--- config.mk ---
export PLATFORM = asap7
export DESIGN_NAME = seg7_score_readback
export DESIGN_NICKNAME = d
export VERILOG_FILES = /design/src/rtl/seg7_pkg.sv /design/src/rtl/seg7_glyph_decode.sv /design/src/rtl/seg7_score_readback.sv
export SDC_FILE = /design/constraint.sdc
export NUM_CORES = 1
export LEC_CHECK = 0
export ABC_AREA = 1
export BUFFER_PORTS_ARGS = -buffer_cell BUFx4_ASAP7_75t_R
export CORE_UTILIZATION = 42
export CORNER = BC
export CTS_CLUSTER_DIAMETER = 50
export DETAILED_ROUTE_END_ITERATION = 8
export SYNTH_ARGS = -nofsm -noshare
export SYNTH_HDL_FRONTEND = slang
export SYNTH_SLANG_ARGS = --single-unit
export TNS_END_PERCENT = 50
--- constraint.sdc ---
# times in ps, capacitances in fF
create_clock -name i_Clk -period 310 [get_ports i_Clk]
set_clock_uncertainty 15 [all_clocks]
set_input_delay 62 -clock i_Clk [delete_from_list [all_inputs] [get_ports i_Clk]]
set_output_delay 62 -clock i_Clk [all_outputs]
set_load 2 [all_outputs]
--- src/rtl/seg7_pkg.sv ---
// -----------------------------------------------------------------------------
// seg7_pkg
// Shared definitions for the two-digit 7-segment readback path.
//   - SEG7_GLYPH_0 .. SEG7_GLYPH_F : active-high segment codes {A,B,C,D,E,F,G},
//     bit 6 = segment A, for the hex digits 0..F.
//   - SEG7_BLANK : all segments off (active-high view). This is not a legal digit.
//   - SEG7_RAW_ALL_OFF : both digits dark, seen on the active-low pins.
//   - state_e : readback FSM states.
// -----------------------------------------------------------------------------
package seg7_pkg;

  localparam logic [6:0] SEG7_GLYPH_0 = 7'h7E;
  localparam logic [6:0] SEG7_GLYPH_1 = 7'h30;
  localparam logic [6:0] SEG7_GLYPH_2 = 7'h6D;
  localparam logic [6:0] SEG7_GLYPH_3 = 7'h79;
  localparam logic [6:0] SEG7_GLYPH_4 = 7'h33;
  localparam logic [6:0] SEG7_GLYPH_5 = 7'h5B;
  localparam logic [6:0] SEG7_GLYPH_6 = 7'h5F;
  localparam logic [6:0] SEG7_GLYPH_7 = 7'h70;
  localparam logic [6:0] SEG7_GLYPH_8 = 7'h7F;
  localparam logic [6:0] SEG7_GLYPH_9 = 7'h7B;
  localparam logic [6:0] SEG7_GLYPH_A = 7'h77;
  localparam logic [6:0] SEG7_GLYPH_B = 7'h1F;
  localparam logic [6:0] SEG7_GLYPH_C = 7'h4E;
  localparam logic [6:0] SEG7_GLYPH_D = 7'h3D;
  localparam logic [6:0] SEG7_GLYPH_E = 7'h4F;
  localparam logic [6:0] SEG7_GLYPH_F = 7'h47;

  localparam logic [6:0]  SEG7_BLANK       = 7'h00;
  localparam logic [13:0] SEG7_RAW_ALL_OFF = 14'h3FFF;

  typedef enum logic {
    S_WAIT   = 1'b0,
    S_LOCKED = 1'b1
  } state_e;

endpackage

--- src/rtl/seg7_glyph_decode.sv ---
// -----------------------------------------------------------------------------
// seg7_glyph_decode
// Combinational decode of one active-high 7-segment glyph back to a hex nibble.
// Ports:
//   i_glyph  [6:0]  active-high segments {A,B,C,D,E,F,G}, bit 6 = A
//   o_legal         1 when i_glyph is one of the sixteen hex glyphs
//   o_nibble [3:0]  decoded value (0 when the glyph is illegal)
// -----------------------------------------------------------------------------
module seg7_glyph_decode
  import seg7_pkg::*;
(
  input  logic [6:0] i_glyph,
  output logic       o_legal,
  output logic [3:0] o_nibble
);

  always_comb begin
    o_legal  = 1'b1;
    o_nibble = 4'h0;
    case (i_glyph)
      SEG7_GLYPH_0: o_nibble = 4'h0;
      SEG7_GLYPH_1: o_nibble = 4'h1;
      SEG7_GLYPH_2: o_nibble = 4'h2;
      SEG7_GLYPH_3: o_nibble = 4'h3;
      SEG7_GLYPH_4: o_nibble = 4'h4;
      SEG7_GLYPH_5: o_nibble = 4'h5;
      SEG7_GLYPH_6: o_nibble = 4'h6;
      SEG7_GLYPH_7: o_nibble = 4'h7;
      SEG7_GLYPH_8: o_nibble = 4'h8;
      SEG7_GLYPH_9: o_nibble = 4'h9;
      SEG7_GLYPH_A: o_nibble = 4'hA;
      SEG7_GLYPH_B: o_nibble = 4'hB;
      SEG7_GLYPH_C: o_nibble = 4'hC;
      SEG7_GLYPH_D: o_nibble = 4'hD;
      SEG7_GLYPH_E: o_nibble = 4'hE;
      SEG7_GLYPH_F: o_nibble = 4'hF;
      default:      o_legal  = 1'b0;
    endcase
  end

endmodule

--- src/rtl/seg7_score_readback.sv ---
// -----------------------------------------------------------------------------
// seg7_score_readback
// Receive side of the two-digit tally display. It samples the active-low segment
// lines of both digits and waits until the pattern has been steady for
// STABLE_CYCLES samples. It then decodes the pattern back to an 8-bit score and
// flags illegal glyphs.
// Ports:
//   i_Clk, i_Rst_L            clock, asynchronous active-low reset
//   i_Seg1_N [6:0]            tens digit (high nibble) segments, active-low
//   i_Seg2_N [6:0]            units digit (low nibble) segments, active-low
//   o_Score  [7:0]            last accepted score {digit1, digit2}
//   o_Valid                   one-cycle pulse when o_Score takes a new value
//   o_Error                   last stable pattern held an illegal glyph
//   o_Inc/o_Dec/o_Clr/o_Jump  change classification, pulsed with o_Valid
// Configuration macro: SEG_READBACK_DELTA_EN enables the delta pulses. Without
// it the delta ports are tied low and no comparison logic is built.
// -----------------------------------------------------------------------------
module seg7_score_readback
  import seg7_pkg::*;
#(
  parameter int STABLE_CYCLES = 250
) (
  input  logic       i_Clk,
  input  logic       i_Rst_L,
  input  logic [6:0] i_Seg1_N,
  input  logic [6:0] i_Seg2_N,
  output logic [7:0] o_Score,
  output logic       o_Valid,
  output logic       o_Error,
  output logic       o_Inc,
  output logic       o_Dec,
  output logic       o_Clr,
  output logic       o_Jump
);

  localparam int                CNT_W    = $clog2(STABLE_CYCLES);
  localparam logic [CNT_W-1:0]  CNT_LAST = CNT_W'(STABLE_CYCLES - 1);

  logic [13:0]      sample_q, sample_d;
  logic [13:0]      cand_q, cand_d;
  logic [CNT_W-1:0] count_q, count_d;
  state_e           state_q, state_d;
  logic [7:0]       score_q, score_d;
  logic             valid_q, valid_d;
  logic             error_q, error_d;
  logic             have_q, have_d;

  logic       legal1, legal2;
  logic [3:0] nib1, nib2;
  logic [7:0] decoded;
  logic       accept;
  logic       take_new;

  // Decoding from the candidate is safe because the candidate equals the sample
  // whenever acceptance fires.
  seg7_glyph_decode u_dec_hi (
    .i_glyph  (~cand_q[13:7]),
    .o_legal  (legal1),
    .o_nibble (nib1)
  );

  seg7_glyph_decode u_dec_lo (
    .i_glyph  (~cand_q[6:0]),
    .o_legal  (legal2),
    .o_nibble (nib2)
  );

  assign decoded = {nib1, nib2};

  always_comb begin
    sample_d = {i_Seg1_N, i_Seg2_N};
    cand_d   = cand_q;
    count_d  = count_q;
    state_d  = state_q;
    accept   = 1'b0;

    // Any change restarts the stability window, including from S_LOCKED.
    // In S_LOCKED the counter holds at its final value.
    if (sample_q != cand_q) begin
      cand_d  = sample_q;
      count_d = '0;
      state_d = S_WAIT;
    end else if (state_q == S_WAIT) begin
      if (count_q == CNT_LAST) begin
        accept  = 1'b1;
        state_d = S_LOCKED;
      end else begin
        count_d = count_q + CNT_W'(1);
      end
    end
  end

  always_comb begin
    score_d  = score_q;
    valid_d  = 1'b0;
    error_d  = error_q;
    have_d   = have_q;
    take_new = 1'b0;

    // An illegal pattern leaves the last good score in place. Re-accepting the
    // same value does not pulse o_Valid.
    if (accept) begin
      if (legal1 && legal2) begin
        error_d = 1'b0;
        if (!have_q || (decoded != score_q)) begin
          take_new = 1'b1;
          score_d  = decoded;
          valid_d  = 1'b1;
          have_d   = 1'b1;
        end
      end else begin
        error_d = 1'b1;
      end
    end
  end

  always_ff @(posedge i_Clk or negedge i_Rst_L) begin
    if (!i_Rst_L) begin
      sample_q <= SEG7_RAW_ALL_OFF;
      cand_q   <= SEG7_RAW_ALL_OFF;
      count_q  <= '0;
      state_q  <= S_WAIT;
      score_q  <= 8'h00;
      valid_q  <= 1'b0;
      error_q  <= 1'b0;
      have_q   <= 1'b0;
    end else begin
      sample_q <= sample_d;
      cand_q   <= cand_d;
      count_q  <= count_d;
      state_q  <= state_d;
      score_q  <= score_d;
      valid_q  <= valid_d;
      error_q  <= error_d;
      have_q   <= have_d;
    end
  end

  assign o_Score = score_q;
  assign o_Valid = valid_q;
  assign o_Error = error_q;

`ifdef SEG_READBACK_DELTA_EN
  logic inc_q, inc_d;
  logic dec_q, dec_d;
  logic clr_q, clr_d;
  logic jump_q, jump_d;

  // Comparisons are done 9 bits wide so FF->00 and 00->FF never count as +/-1.
  always_comb begin
    inc_d  = 1'b0;
    dec_d  = 1'b0;
    clr_d  = 1'b0;
    jump_d = 1'b0;
    if (take_new && have_q) begin
      if ({1'b0, decoded} == ({1'b0, score_q} + 9'd1)) begin
        inc_d = 1'b1;
      end else if (({1'b0, decoded} + 9'd1) == {1'b0, score_q}) begin
        dec_d = 1'b1;
      end else if (decoded == 8'h00) begin
        clr_d = 1'b1;
      end else begin
        jump_d = 1'b1;
      end
    end
  end

  always_ff @(posedge i_Clk or negedge i_Rst_L) begin
    if (!i_Rst_L) begin
      inc_q  <= 1'b0;
      dec_q  <= 1'b0;
      clr_q  <= 1'b0;
      jump_q <= 1'b0;
    end else begin
      inc_q  <= inc_d;
      dec_q  <= dec_d;
      clr_q  <= clr_d;
      jump_q <= jump_d;
    end
  end

  assign o_Inc  = inc_q;
  assign o_Dec  = dec_q;
  assign o_Clr  = clr_q;
  assign o_Jump = jump_q;
`else
  assign o_Inc  = 1'b0;
  assign o_Dec  = 1'b0;
  assign o_Clr  = 1'b0;
  assign o_Jump = 1'b0;
`endif

endmodule
Yosys cells after proc, flatten, opt, wreduce, memory -nomap -nowiden --
Cells that the tools add are included.
Word-level totals: word-level logic and storage cells 71, output and inout port bits 14, bits of input ports 16, bits in registers 48
Operators by class: multiplexer cells 16, reductions and logical operators 7, equality and inequality tests 37, bitwise operators 2, add/subtract/negate cells 1
Operators by type and width (count):
- equality test 7 bit, second input constant | 24
- case mux 4 bit (15 select lines) | 2
- equality test 7 x 6 -> 1 bit, second input constant | 6
- OR reduction 16 bit | 2
- 2-to-1 mux 8 bit | 3
- equality test 7 x 5 -> 1 bit, second input constant | 2
- inequality test 14 bit | 1
- NOT 7 bit | 2
- 2-to-1 mux 1 bit | 11
- adder 8 x 1 -> 8 bit, second input constant | 1
- equality test 8 bit, second input constant | 1
- inequality test 8 bit | 1
- AND reduction 3 bit | 1
- inequality test 2 x 1 -> 1 bit, second input constant | 1
- inequality test 2 bit, second input constant | 1
- AND reduction 2 bit | 1
- logical AND 1 bit | 1
- logical NOT 1 bit | 1
- logical OR 1 bit | 1

Longest topological paths before layout --
Gate-level depths: netlist of the first run.
depth after elaboration 8, gate-level depth with buffers 15, mapped depth without buffers 14

Modules after synthesis --
A second synthesis of the first run with hierarchy kept.
Second synthesis, totals: cell total of the unflattened synthesis 374, area, all modules 54.223 µm²
By module, submodules not included:
- seg7_score_readback | instances 1, cells an instance 218, area each 36.844 µm², sequential area each 18.196 µm²
- seg7_glyph_decode | instances 2, cells an instance 78, area each 8.690 µm², sequential area each 0.000 µm²

Least setup slack after synthesis of the first run --
OpenSTA, ideal clock, no wires.
path type flip-flop to flip-flop, start point reg cand_q[7], end point reg score_q[0], in the netlist o_Score[0], stages on the path, launching flop included 15, data arrival time 245.8 ps, data required time 280.0 ps, slack 34.2 ps, path buffers 1, cell sequence DFFASRHQNx1 NAND2x2 NOR2x2 NAND2x1 NAND2x1 NOR2x2 NAND2x2 NOR2x1 NOR2x1 NAND2x2 NOR2x1 AOI21x1 BUFx12f NAND2x2 NAND2x2
Between the ends: cells in the longest elaborated chain, start to end 6, elaborated cells between the ends (all ways) 26, classes of those cells eq/ne (18); mux (3); bitwise (1); reduce/logical (4)
Ends and longest elaborated chain:
- from (decl) | RTL line seg7_score_readback.sv:40 | logic [13:0] cand_q, cand_d;
- from (signal assigned) | RTL line seg7_score_readback.sv:129 | cand_q <= cand_d;
- NOT 7 bit | RTL line seg7_score_readback.sv:57 | .i_glyph (~cand_q[13:7]),
- equality test 7 bit, or another cell as far along | RTL line seg7_glyph_decode.sv:20 | case (i_glyph)
- case mux 4 bit (15 select lines) / OR reduction 16 bit (equally long branches)
- inequality test 8 bit / 2-to-1 mux 1 bit (equally long branches) | RTL line seg7_score_readback.sv:105, seg7_glyph_decode.sv:20
- logical OR 1 bit / logical AND 1 bit (equally long branches) | RTL line seg7_score_readback.sv:105, seg7_score_readback.sv:103
- AND reduction 3 bit (no source line) *
- to (signal assigned) | RTL line seg7_score_readback.sv:132 | score_q <= score_d;
- to (decl) | RTL line seg7_score_readback.sv:43 | logic [7:0] score_q, score_d;
Every way passes the cells marked *; elsewhere a longest branch is shown, timed or not. A chain may end at the register's enable or synchronous reset.

Final worst setup path of the first run --
start point reg cand_q[7], end point reg score_q[5], in the netlist o_Score[5]
Between the ends: cells in the longest elaborated chain, start to end 6, elaborated cells between the ends (all ways) 26, classes of those cells eq/ne (18); mux (3); bitwise (1); reduce/logical (4)
Ends and longest elaborated chain (RTL line):
- NOT 7 bit | seg7_score_readback.sv:57
- equality test 7 bit, or another cell as far along | seg7_glyph_decode.sv:20
- case mux 4 bit (15 select lines) / OR reduction 16 bit (equally long branches)
- inequality test 8 bit / 2-to-1 mux 1 bit (equally long branches) | seg7_score_readback.sv:105, seg7_glyph_decode.sv:20
- logical OR 1 bit / logical AND 1 bit (equally long branches) | seg7_score_readback.sv:105, seg7_score_readback.sv:103
- AND reduction 3 bit (no source line)
Parallel ways exist; a longest one is shown, timed or not.

==> results of run 1 <==
## cell families after synthesis
family,after synthesis,synth area share
AOI/OAI and AO/OA,32,0.0728
xor gates and xnor gates,12,0.0375
buffers and inverters,75,0.0864
DFF,48,0.352
other,2,0.00169
and+or+nand+nor,209,0.449
## cell usage after synthesis, types with 2 or more instances
cell	n	area [um^2]
NAND3x2	2	0.583
AOI22x1	3	0.437
NOR3x1	6	0.962
OAI21x1	18	2.10
NAND3x1	14	2.25
XOR2x2	5	0.802
NOR2x2	9	1.31
AO21x1	3	0.262
OR4x1	4	0.408
BUFx2	5	0.365
INVx2	9	0.525
DFFASRHQNx1	48	18.2
NOR2x1	54	4.72
OR2x2	2	0.175
INVx1	51	2.23
OA21x2	2	0.204
NAND2x2	39	5.69
INVx3	2	0.146
XNOR2x2	6	0.962
AND2x2	4	0.350
AND3x1	15	1.31
NAND2x1	59	5.16
BUFx6f	5	0.729
AOI21x1	5	0.583
## state kept, by name, summed over array words and instances, names as in the netlist
signal	count
o_Error	1
sample_q	14
count_q	8
state_q	1
cand_q	14
have_q	1
o_Score	8
o_Valid	1
## layout make-up
cell class | instances | area [um^2] | share of cell area
multi-input combinational | 253 | 28.9 | 0.494
sequential | 48 | 18.2 | 0.311
timing repair buffer | 32 | 3.22 | 0.0550
inverter | 63 | 2.99 | 0.0510
tap | 80 | 2.33 | 0.0398
tie | 52 | 2.27 | 0.0388
clock buffer | 5 | 0.510 | 0.00871
clock inverter | 2 | 0.146 | 0.00249
## power breakdown
group | internal [mW] | total (mW) | switching [mW] | leakage, nW
Clock | 0.0425 | 0.118 | 0.0753 | 0.478
Combinational | 0.0293 | 0.0786 | 0.0492 | 25.2
Sequential | 0.165 | 0.176 | 0.0105 | 5.32
## stage by stage
step	utilization	power, mW	setup WS, ps	hold slack [ps]	std cells
after CTS	0.492	0.378	16.7	3.95	535
after detailed placement	0.487	0.260	19.7	22.1	528
final	0.492	0.372	16.2	3.98	535
after global placement	0.487	0.259	21.7	21.2	528
after floorplan	-	0.246	34.2	20.4	428
after global routing	0.492	0.389	5.21	2.62	535
## worst paths after layout
path / start / to / slack, ps / depth (start not counted)
setup / recovery: cand_q[7] / o_Score[5] / 16 / 14
hold reg to reg: sample_q[0] / cand_q[0] / 21 / 1
max in group asynchronous: i_Rst_L / cand_q[13] / 194 / 1
min in group asynchronous: i_Rst_L / o_Score[5] / 11 / 1
hold / removal: i_Seg2_N[5] / sample_q[5] / 4 / 1
setup reg to reg: cand_q[7] / o_Score[5] / 16 / 14
## metal layers
layer	global-route usage	vias up	routed length (um)
M5	0.0122	0	14
M2	0.136	1600	312
M3	0.119	87	367
M6	0	0	0
M1	-	1235	-
M7	0	-	0
M4	0.0190	12	45
==> flow_metrics.tcl, run 1 <==
set metrics [dict create \
    critPathTopFamily "simple AND/OR/NAND/NOR gates" \
    worst_slew_pin_slew_ps 151 \
    cp_slowest_cell "DFFASRHQNx1" \
    crit_path_frequent_cell "NAND2x2" \
    p_per_area_nw_per_um2 6350 \
    place_hpwl_um 620 \
    crit_type "flop to flop" \
    placedInstanceArea_um2 57.9 \
    crit_chain "NAND2x2 -> NOR2x2 -> NAND2x1 -> NAND2x1 -> NOR2x2 -> NAND2x2 -> NOR2x1 -> NOR2x1 -> NAND2x2 -> NOR2x1 -> AOI21x1 -> BUFx6f -> NAND2x2 -> NAND2x2" \
    clk_latency_ps 44 \
    layout_commonest_cell "NAND2x1" \
    power_leakage_nw 31.0 \
    slew_headroom 0.529 \
    grtUsageTotal 0.0583 \
    async_flop_share 1.00 \
    slew_violations 0 \
    cts_made_buffers 5 \
    io_buffers 25 \
    fill_cells 651 \
    fin_crit_sh 0.948 \
    cts_resized 0 \
    viasPerCell 5.48 \
    drtAntennaViolNets 0 \
    clock_sinks 48 \
    cts.htree.levels 2 \
    crit_required_ps 325 \
    endpoint_kind "flop" \
    vias 2934 \
    grt_overflow_total 0 \
    outcome "complete, no violations" \
    ios 30 \
    grt_pass1_vias 2900 \
    wl_um 739 \
    synth_cells 378 \
    synth_flop_cell "DFFASRHQNx1" \
    syn_avg_cell_area_um2 0.137 \
    final_cell_area_um2 58.6 \
    drcViolationCount 0 \
    die_w_um 13.1 \
    grt_setup_unrepaired "no" \
    min_path_type "input port to flop" \
    ys_seq_area_frac 0.352 \
    clockRootBuffer "BUFx4" \
    first_pass_iters 3 \
    clk_pin_slew_ps 22 \
    die_h_um 13.1 \
    ys_types 32 \
    worstPathMaxFanout 9 \
    cts_buffer_depth 2 \
    layout-drive-gt1-share 0.266 \
    crit_buf_inv 1 \
    layout_common_cells "59 x NAND2x1, 54 x NOR2x1, 51 x INVx1, 48 x DFFASRHQNx1, 48 x TIEHIx1" \
    yosys_warnings 1 \
    antenna_cells 0 \
    peakVddDrop_mv 2.56 \
    cts_tree "built" \
    nNetsFinal 471 \
    ys_ff_latch 48 \
    cts_hold_buf 0 \
    design.core.area_um2 119 \
    worst_setup_path_start_kind "flop" \
    drv_cap 0 \
    grt_max_degree 49 \
    max_freq_ghz 3.40 \
    finalSetupViolCount 0 \
    min_period_ps 294 \
    rows 40 \
    cpPeakStageDelay_ps 62 \
    wl_per_cell_um 1.38 \
    gp_congestion 0.521 \
    finalSetupTns_ps 0 \
    drt_iter0_drc 30 \
    start_util 0.434 \
    syn_to_final_growth_pct 13.4 \
    grt_first_pass_wirelength_um 1300 \
    crit_arrival_ps 309 \
    die_area_um2 171 \
    post-cts-setup-buffers 0 \
    synthesis.area_um2 51.7 \
    finalHoldViolations 0 \
]
Note: power is estimated with default switching activity, not from simulation.
==> inputs of run 2 (changes only) <==
--- a/config.mk
+++ b/config.mk
@@ -6,11 +6,12 @@
 export NUM_CORES = 1
 export LEC_CHECK = 0
 export ABC_AREA = 1
-export BUFFER_PORTS_ARGS = -buffer_cell BUFx4_ASAP7_75t_R
+export BUFFER_PORTS_ARGS = -buffer_cell BUFx2_ASAP7_75t_R
 export CORE_UTILIZATION = 42
 export CORNER = BC
 export CTS_CLUSTER_DIAMETER = 50
 export DETAILED_ROUTE_END_ITERATION = 8
+export SETUP_SLACK_MARGIN = 30.0
 export SYNTH_ARGS = -nofsm -noshare
 export SYNTH_HDL_FRONTEND = slang
 export SYNTH_SLANG_ARGS = --single-unit
==> run 2 against run 1 <==
- maximum frequency rose by 4.9%
- hold slack gained 6.5 ps
- register-to-register slack better by 14 ps
- sequential share of layout area shrank 2.8 points
- non-clock buffer count increased by 54
- core utilization is 4.9 points higher
- largest power group unchanged
- worst setup slack improved by 14 ps
==> flow_metrics.tcl, run 2 (same netlist as run 1, synthesis figures left out) <==
set metrics [dict create \
    outcome "complete, no violations" \
    p_per_area_nw_per_um2 6490 \
    crit_required_ps 326 \
    place_hpwl_um 634 \
    peakVddDrop_mv 2.84 \
    wl_um 785 \
    grt_overflow_total 0 \
    endpoint_kind "flop" \
    slew_violations 0 \
    nNetsFinal 526 \
    cts.htree.levels 2 \
    clk_pin_slew_ps 23 \
    crit_type "flop to flop" \
    min_period_ps 280 \
    antenna_cells 0 \
    rows 40 \
    p_clk_frac 0.338 \
    r2r_cells 15 \
    cts_tree "built" \
    die_h_um 13.1 \
    grt_first_pass_wirelength_um 1400 \
    first_pass_iters 3 \
    holdPathEnd "sample_q[12]" \
    fin_ws_ps 29.9 \
    p_comb_frac 0.253 \
    dp_slack_ps 17.3 \
    reg.largest.list "cand_q: 14 flops, sample_q: 14 flops" \
    grt_setup_unrepaired "yes" \
    design.core.area_um2 119 \
    finalHoldViolations 0 \
    r2r-end "o_Score[5]" \
    grt_pass1_vias 3104 \
    clk_latency_ps 45 \
    switching_share 0.358 \
    drv_cap 0 \
    die_w_um 13.1 \
    hold_depth 2 \
    cts_made_buffers 5 \
    grtUsageTotal 0.0632 \
    syn_to_final_growth_pct 24.7 \
    dp.cells 533 \
    fill_cells 666 \
    r2r_start "cand_q[11]" \
    hold_start "i_Seg1_N[5]" \
    layout-drive-gt1-share 0.368 \
    worstPathMaxFanout 4 \
    finalSetupTns_ps 0 \
    cts_buffer_depth 2 \
    finalSetupViolCount 0 \
    crit_arrival_ps 296 \
    worst_setup_path_start_kind "flop" \
    viasPerCell 5.32 \
    drt_iter0_drc 47 \
    min_path_type "input port to flop" \
    p_seq_frac 0.409 \
    die_area_um2 171 \
    wl_per_cell_um 1.33 \
    power_leakage_nw 36.0 \
    switching_power_mw 0.150 \
    fin_cells 591 \
    vias 3147 \
    fin_crit_sh 0.903 \
    start_util 0.434 \
    drtAntennaViolNets 0 \
    max_freq_ghz 3.57 \
    rrSetupSlack_ps 30 \
    clock_sinks 48 \
    p_int_mw 0.268 \
    grt_max_degree 21 \
    worst_slew_pin_slew_ps 95.5 \
    io_buffers 25 \
    gp_congestion 0.524 \
    clockRootBuffer "BUFx4" \
    layout_common_cells "53 x NAND2x1, 52 x NOR2x1, 50 x INVx1, 48 x DFFASRHQNx1, 48 x TIEHIx1" \
    drcViolationCount 0 \
    slew_headroom 0.702 \
    ios 30 \
    layout_commonest_cell "NAND2x1" \
]
==> run 2: how the worst max path moves through the flow <==
stage,startpoint,end,slack [ps],cells after the start
floorplan,cand_q[7],o_Score[0],34,14
finish,cand_q[11],o_Score[5],30,15
global route,cand_q[11],o_Score[5],22,15
CTS,cand_q[11],o_Score[5],29,15
detailed placement,cand_q[11],o_Score[3],17,14
global placement,cand_q[11],o_Score[0],21,14
==> run 2: repair_timing <==
action                                  in CTS  in global routing
resized for setup                           10                  5
gates cloned                                 1                  0
hold endpoints to repair                    14                  0
hold buffers                                14                  0
endpoints found under the setup margin       8                  9
pin swaps                                   23                 19
setup buffers                               32                  3
==> run 2: worst max-delay path: stages, from the launching register on <==
cell and delay (ps):
DFFASRHQNx1 59, NAND2x2 21, BUFx6f 16, NOR2x2 12
INVx1 11, AOI21x1 10, NOR2x1 14, NAND2x2 10
OAI21x1 11, NOR2x1 13, NAND2x2 12, NOR2x1 11
AOI21x1 15, BUFx6f 19, NAND2x2 8, NAND2x2 7
==> run 2: metrics by stage <==
step                power (mW)  utilization  instance area [um^2]  hold WS (ps)
finish                   0.418        0.541                  64.4          10.5
CTS                      0.421        0.536                  63.8          9.73
global route             0.435        0.541                  64.4          8.41
floorplan                0.246            -                  53.8          20.4
global placement         0.258        0.484                  57.6          21.5
detailed placement       0.258        0.484                  57.6          21.6
==> run 2: final cells by class <==
class                   instances  area, um^2  area share
tie cells                      52        2.27      0.0353
inverters                      63        3.00      0.0466
flip-flops and latches         48        18.2       0.283
well taps                      80        2.33      0.0362
clock buffers                   6       0.685      0.0106
repair buffers                 86        7.77       0.121
multi-input cells             254        29.9       0.465
clock inverters                 2       0.204     0.00317
==> run 2: layer usage <==
layer,global-route usage,part of all wire,routed length (um),up-vias
M4,0.0190,0.061,48,13
M3,0.127,0.51,397,85
M7,0,0,0,-
M6,0,0,0,0
M2,0.152,0.42,327,1703
M1,-,-,-,1346
M5,0.0125,0.015,12,0
==> run 2: power groups by stage <==
stage          clock (mW)  combinational [mW]  sequential [mW]
3_3_place_gp            0              0.0771            0.181
2_1_floorplan           0              0.0683            0.178
6_report            0.141               0.106            0.171
5_1_grt             0.152               0.112            0.172
4_1_cts             0.145               0.104            0.171
3_5_place_dp            0              0.0774            0.181
